File: config.mk
export PLATFORM = ihp-sg13g2
export DESIGN_NAME = anim_sequencer
export DESIGN_NICKNAME = d
export VERILOG_FILES = /design/src/rtl/anim_sequencer.sv
export SDC_FILE = /design/constraint.sdc
export NUM_CORES = 1
export LEC_CHECK = 0
export ABC_AREA = 1
export BUFFER_PORTS_ARGS = -buffer_cell sg13g2_buf_2
export CORE_ASPECT_RATIO = 1.25
export CORE_UTILIZATION = 49
export CTS_BUF_LIST = sg13g2_buf_8 sg13g2_buf_16
export DETAILED_ROUTE_END_ITERATION = 10
export GPL_ROUTABILITY_DRIVEN = 0
export PLACE_DENSITY = 0.76
export SYNTH_ARGS = -nofsm -noshare
export SYNTH_HDL_FRONTEND = slang
export SYNTH_SLANG_ARGS = --single-unit
File: constraint.sdc
create_clock -name clk -period 0.9 [get_ports clk]
set_input_delay 0.18 -clock clk [delete_from_list [all_inputs] [get_ports clk]]
set_output_delay 0.18 -clock clk [all_outputs]
set_load 0.05 [all_outputs]
File: src/rtl/anim_sequencer.sv
// anim_sequencer
// Sequences LCD animation playback for the pet display. The scan address
// that the SPI LCD driver walks through is watched to find frame boundaries
// (last pixel of a frame followed by pixel (0,0)). The animation select and
// frame index only change on those boundaries, so a frame is never torn.
// A rising edge on go_i queues a one-shot animation. It starts at the next
// boundary when idle, or after the current one-shot finishes. Playback then
// falls back to the looping idle animation (anim_sel_o = 0).
//
// Handshake: there is no valid/ready pair. go_i is a level input, and only
// its rising edge is a request. Requests are never refused: the latest
// request overwrites any request that is still pending.
//
// Ports
//   clk           in   1  system clock
//   rst           in   1  synchronous active-high reset
//   go_i          in   1  play request (rising edge detected internally)
//   mode_req_i    in   2  animation to play on go (1..3, 0 treated as 1)
//   pix_x_i       in   8  current driver column address
//   pix_y_i       in   8  current driver row address
//   anim_sel_o    out  2  active animation (0 = idle loop)
//   frame_idx_o   out  2  active frame within anim_sel_o
//   frame_tick_o  out  1  one-cycle pulse at each frame boundary
//   busy_o        out  1  one-shot pending or playing
//   state_o       out  1  debug view of the FSM state (0 = LOOP, 1 = PLAY)
module anim_sequencer #(
    parameter int LCD_W       = 132,
    parameter int LCD_H       = 162,
    parameter int NUM_FRAMES  = 4,
    parameter int HOLD_FRAMES = 6
) (
    input  logic       clk,
    input  logic       rst,
    input  logic       go_i,
    input  logic [1:0] mode_req_i,
    input  logic [7:0] pix_x_i,
    input  logic [7:0] pix_y_i,
    output logic [1:0] anim_sel_o,
    output logic [1:0] frame_idx_o,
    output logic       frame_tick_o,
    output logic       busy_o,
    output logic       state_o
);

    localparam int HW = (HOLD_FRAMES > 1) ? $clog2(HOLD_FRAMES) : 1;

    localparam logic [7:0]    X_LAST     = 8'(LCD_W - 1);
    localparam logic [7:0]    Y_LAST     = 8'(LCD_H - 1);
    localparam logic [HW-1:0] HOLD_LAST  = HW'(HOLD_FRAMES - 1);
    localparam logic [1:0]    FRAME_LAST = 2'(NUM_FRAMES - 1);

    typedef enum logic {
        ST_LOOP = 1'b0,
        ST_PLAY = 1'b1
    } state_t;

    state_t        state_q, state_d;
    logic [7:0]    pix_x_q, pix_y_q;
    logic          go_q;
    logic          pend_valid_q, pend_valid_d;
    logic [1:0]    pend_anim_q, pend_anim_d;
    logic [HW-1:0] hold_cnt_q, hold_cnt_d;
    logic [1:0]    anim_sel_q, anim_sel_d;
    logic [1:0]    frame_idx_q, frame_idx_d;
    logic          frame_tick_q, frame_tick_d;
    logic          busy_q, busy_d;

    logic          boundary;
    logic          go_rise;
    logic [1:0]    req_anim;
    logic          hold_wrap;
    logic          frame_last;
    logic [1:0]    frame_next;

    // A boundary needs the previous address to be the last pixel and the
    // current one to be the origin. If the scan stalls on either address,
    // this is true for only one cycle.
    assign boundary   = (pix_x_q == X_LAST) && (pix_y_q == Y_LAST) &&
                        (pix_x_i == 8'd0)   && (pix_y_i == 8'd0);
    assign go_rise    = go_i && !go_q;
    assign req_anim   = (mode_req_i == 2'd0) ? 2'd1 : mode_req_i;
    assign hold_wrap  = (hold_cnt_q == HOLD_LAST);
    assign frame_last = (frame_idx_q == FRAME_LAST);
    assign frame_next = frame_last ? 2'd0 : frame_idx_q + 2'd1;

    always_comb begin
        state_d      = state_q;
        pend_valid_d = pend_valid_q;
        pend_anim_d  = pend_anim_q;
        hold_cnt_d   = hold_cnt_q;
        anim_sel_d   = anim_sel_q;
        frame_idx_d  = frame_idx_q;
        frame_tick_d = boundary;

        if (boundary) begin
            hold_cnt_d = hold_wrap ? '0 : hold_cnt_q + 1'b1;
            case (state_q)
                ST_LOOP: begin
                    // A pending start wins over an idle frame advance.
                    if (pend_valid_q) begin
                        state_d      = ST_PLAY;
                        anim_sel_d   = pend_anim_q;
                        frame_idx_d  = 2'd0;
                        hold_cnt_d   = '0;
                        pend_valid_d = 1'b0;
                    end else if (hold_wrap) begin
                        frame_idx_d = frame_next;
                    end
                end
                ST_PLAY: begin
                    if (hold_wrap) begin
                        if (!frame_last) begin
                            frame_idx_d = frame_next;
                        end else if (pend_valid_q) begin
                            // Chain straight into the queued one-shot, with
                            // no idle frame in between.
                            anim_sel_d   = pend_anim_q;
                            frame_idx_d  = 2'd0;
                            pend_valid_d = 1'b0;
                        end else begin
                            state_d     = ST_LOOP;
                            anim_sel_d  = 2'd0;
                            frame_idx_d = 2'd0;
                        end
                    end
                end
                default: state_d = ST_LOOP;
            endcase
        end

        // This is applied after consumption. A request that arrives on a
        // boundary cycle therefore stays pending until the next boundary.
        if (go_rise) begin
            pend_valid_d = 1'b1;
            pend_anim_d  = req_anim;
        end

        busy_d = pend_valid_d || (state_d == ST_PLAY);
    end

    always_ff @(posedge clk) begin
        if (rst) begin
            state_q      <= ST_LOOP;
            pix_x_q      <= 8'd0;
            pix_y_q      <= 8'd0;
            go_q         <= 1'b0;
            pend_valid_q <= 1'b0;
            pend_anim_q  <= 2'd0;
            hold_cnt_q   <= '0;
            anim_sel_q   <= 2'd0;
            frame_idx_q  <= 2'd0;
            frame_tick_q <= 1'b0;
            busy_q       <= 1'b0;
        end else begin
            state_q      <= state_d;
            pix_x_q      <= pix_x_i;
            pix_y_q      <= pix_y_i;
            go_q         <= go_i;
            pend_valid_q <= pend_valid_d;
            pend_anim_q  <= pend_anim_d;
            hold_cnt_q   <= hold_cnt_d;
            anim_sel_q   <= anim_sel_d;
            frame_idx_q  <= frame_idx_d;
            frame_tick_q <= frame_tick_d;
            busy_q       <= busy_d;
        end
    end

    assign anim_sel_o   = anim_sel_q;
    assign frame_idx_o  = frame_idx_q;
    assign frame_tick_o = frame_tick_q;
    assign busy_o       = busy_q;
    assign state_o      = state_q;

endmodule
==> impl_metrics.csv <==
group,metric,value,unit
timing,finClkSkew,3.27,ps
critical_path,critical_path_class,"reg2reg",
die,die_area,11300,sq um
critical_path,required,940,ps
die,dieWidth,98.8,microns
hold_path,hold-path-endpoint,"go_q$_SDFF_PP0_",
clocking,clkSinkCount,30,
global_route,grt_pass1_vias,1078,
global_route,grt_max_degree,9,
yosys,postSynthAreaPerCell,17.1,sq um
hold_path,whs_path_depth,3,
yosys,synth_area_leaders,"dfrbpq_1 (59%), nor2_2 (9.2%), nor2b_1 (5.8%)",
placed_design,port_buffers,27,
critical_path,cp_max_fo,8,
timing,setup_viol,11,
critical_path,cp-start-kind,"flip-flop",
clocking,clk_path_buf_depth,2,
drt,drtPass1Iterations,4,
drt,wl_per_cell,17.0,microns
timing,maxSlewHeadroom,0.931,
yosys,ys_top_cells_by_count,"dfrbpq_1 (30), nor2_2 (21), nand2_1 (18), nor2b_1 (16), inv_1 (13)",
placed_design,hpwl,3.16,mm
global_route,grtUsageTotal,0.0533,
yosys,yosys_most_used_dff,"dfrbpq_1",
hold_path,min_from,"go_i",
drt,wl_metal3,1.43,mm
global_route,grt_pass1_wl,6.20,mm
yosys,synth_most_common_cell,"dfrbpq_1",
yosys,yosysWarnings,1,
finish,nNetsFinal,247,
yosys,synth_top_cell_area_share,0.590,
die,core,4790,sq um
drt,vias,1036,
die,ios,28,
yosys,yosysSeqAreaShare,0.590,
clocking,clkSlewWorstSetupHoldPaths,30,ps
clocking,cts_tree,"done",
timing,fmax,974,MHz
clocking,hold_buffers,0,
die,initial_core_util,0.520,
clocking,h-tree-depth,3,
timing,drv_fanout,0,
yosys,ys_ff_latch,30,
run_status,failed_checks,"setup timing",
finish,fill_cells,235,
global_route,antenna_found_initial,0,
placed_design,pre_cts_ws,-183,ps
power_and_ir_drop,leakagePower,110,nW
die,fp-row-count,20,
critical_path,ff2ff_setup_slack,-130,ps
timing,min_period,1030,ps
critical_path,r2r.worst_path.cells,11,
hold_path,min_path_type,"in2reg",
die,die_height,115,microns
critical_path,critPathArrivalTime,1070,ps
clocking,cts_buffers,9,
yosys,netlist_instances,146,
timing,min_period_over_period,1.14,
timing,slew_violations,0,
drt,wl,3.93,mm
finish,antennaDiodeCount,0,
drt,drc_errors,0,
yosys,synth_top_area_cell,"dfrbpq_1",
drt,drtAntennaViolNets,0,
drt,routed_via_density,4.48,
critical_path,r2r-start,"pix_y_q[5]$_SDFF_PP0_",
drt,wl_metal4,22,microns
timing,rsz0062_at_grt,"true",
finish,drive_gt1_frac,0.346,
yosys,syn_area,2490,sq um
timing,final-hold-violation-count,0,
yosys,synth_cell_type_count,19,
drt,metal2_length,2.47,mm
run_status,status,"finished, violations left",
power_and_ir_drop,ir_drop,5.53,mV
drt,drt_iter0_markers,66,
critical_path,r2r_end,"hold_cnt_q[2]$_SDFFE_PP0P_",
finish,post-route-util,0.697,
finish,area_growth,33.9,%
clocking,cts_root_buffer,"buf_8",
power_and_ir_drop,power_density,948,nW/um^2
clocking,clk_latency,160,ps
die,nWellTaps,0,
finish,finalNonFillerCells,231,
timing,worst_slew_pin_slew,174,ps
flow_run,drv_cap,0,
placed_design,dp_cells,211,
global_route,grt-ovfl-total,0,
timing,fin_ws,-127,ps
critical_path,end_kind,"flip-flop",
-- flip-flops by register name, indices dropped and copies added (netlist names) --
name / cells
frame_tick_o: 1
state_o: 1
pend_valid_q: 1
hold_cnt_q: 3
pend_anim_q: 2
go_q: 1
pix_x_q: 8
pix_y_q: 8
frame_idx_o: 2
busy_o: 1
anim_sel_o: 2
-- cell type report --
cell class	instances	area, sq um	area share
clock inverters	7	38.1	0.0114
inverters	16	98.0	0.0294
multi-input cells	96	914	0.274
clock buffers	9	212	0.0636
tie cells	30	218	0.0653
repair buffers	43	385	0.115
flip-flops and latches	30	1470	0.441
-- through the flow --
stage / power (mW) / TNS, ps / hold WS [ps] / area [sq um]
after global routing: 3.26 / -2170 / 164 / 3340
after detailed placement: 2.03 / -1630 / 286 / 3010
after floorplan: 1.97 / 0 / 266 / 2700
final: 3.16 / -1030 / 176 / 3340
after global placement: 2.02 / -1260 / 284 / 3010
after CTS: 3.19 / -988 / 168 / 3310
-- metal layers --
layer	part of all wire	up-vias	GRT usage
Metal1	-	610	-
Metal2	0.63	413	0.150
Metal3	0.36	11	0.0732
Metal4	0.0056	2	0
Metal5	0.00051	-	0
-- cell usage in the layout (no fill, tap or decap), types with 3 or more instances in the layout --
cell type  count
tiehi         30
dfrbpq_1      29
buf_2         27
nor2_2        23
inv_1         19
nor2b_1       16
nand2_1       15
buf_1         14
nand2_2       12
buf_8         10
a21oi_1        8
nor2_1         7
nand3_1        5
inv_2          3
o21ai_1        3
nand4_1        3
-- logic make-up (layout without fill, tap and decap cells) --
kind of cell	Yosys count	after routing	synth area share
other	1	30	0.00291
AO/OA/AOI/OAI	12	12	0.0452
buffers and inverters	19	75	0.0473
flip-flops	30	30	0.590
AND/OR/NAND/NOR	84	84	0.315
-- report_power, final --
part / internal (mW) / total (mW) / switching (mW)
Sequential: 1.86 / 1.87 / 0.0132
Combinational: 0.0652 / 0.149 / 0.0833
Clock: 0.755 / 1.15 / 0.391
Total: 2.68 / 3.16 / 0.488
-- what timing repair did --
item / in CTS / in global routing
cloned: 0 / 0
setup endpoints to repair: 11 / 11
resized for setup: 6 / 2
setup buffers: 2 / 2
hold endpoints to repair: 0 / 0
pin swaps: 3 / 6
-- how the worst max path moves through the flow --
| stage | startpoint | endpoint |
|---|---|---|
| floorplan | frame_idx_o[1]$_SDFFE_PP0P_ | busy_o$_SDFF_PP0_ |
| global placement | pix_x_i[4] | busy_o$_SDFF_PP0_ |
| detailed placement | pix_x_i[4] | anim_sel_o[1]$_SDFFE_PP0P_ |
| CTS | pix_x_q[1]$_SDFF_PP0_ | anim_sel_o[1]$_SDFFE_PP0P_ |
| global route | pix_y_q[5]$_SDFF_PP0_ | anim_sel_o[1]$_SDFFE_PP0P_ |
| finish | pix_y_q[5]$_SDFF_PP0_ | hold_cnt_q[2]$_SDFFE_PP0P_ |
-- critical path, stage by stage, from the launching register on --
cell and delay, ps:
dfrbpq_1 180, inv_2 30, nor2_2 50, nand2_2 60, nor2_2 70, nand2_2 50
nor2_2 160, inv_4 80, buf_4 90, buf_8 70, nand2_2 30, a21oi_1 50
Note: power is estimated with default switching activity, not from simulation.
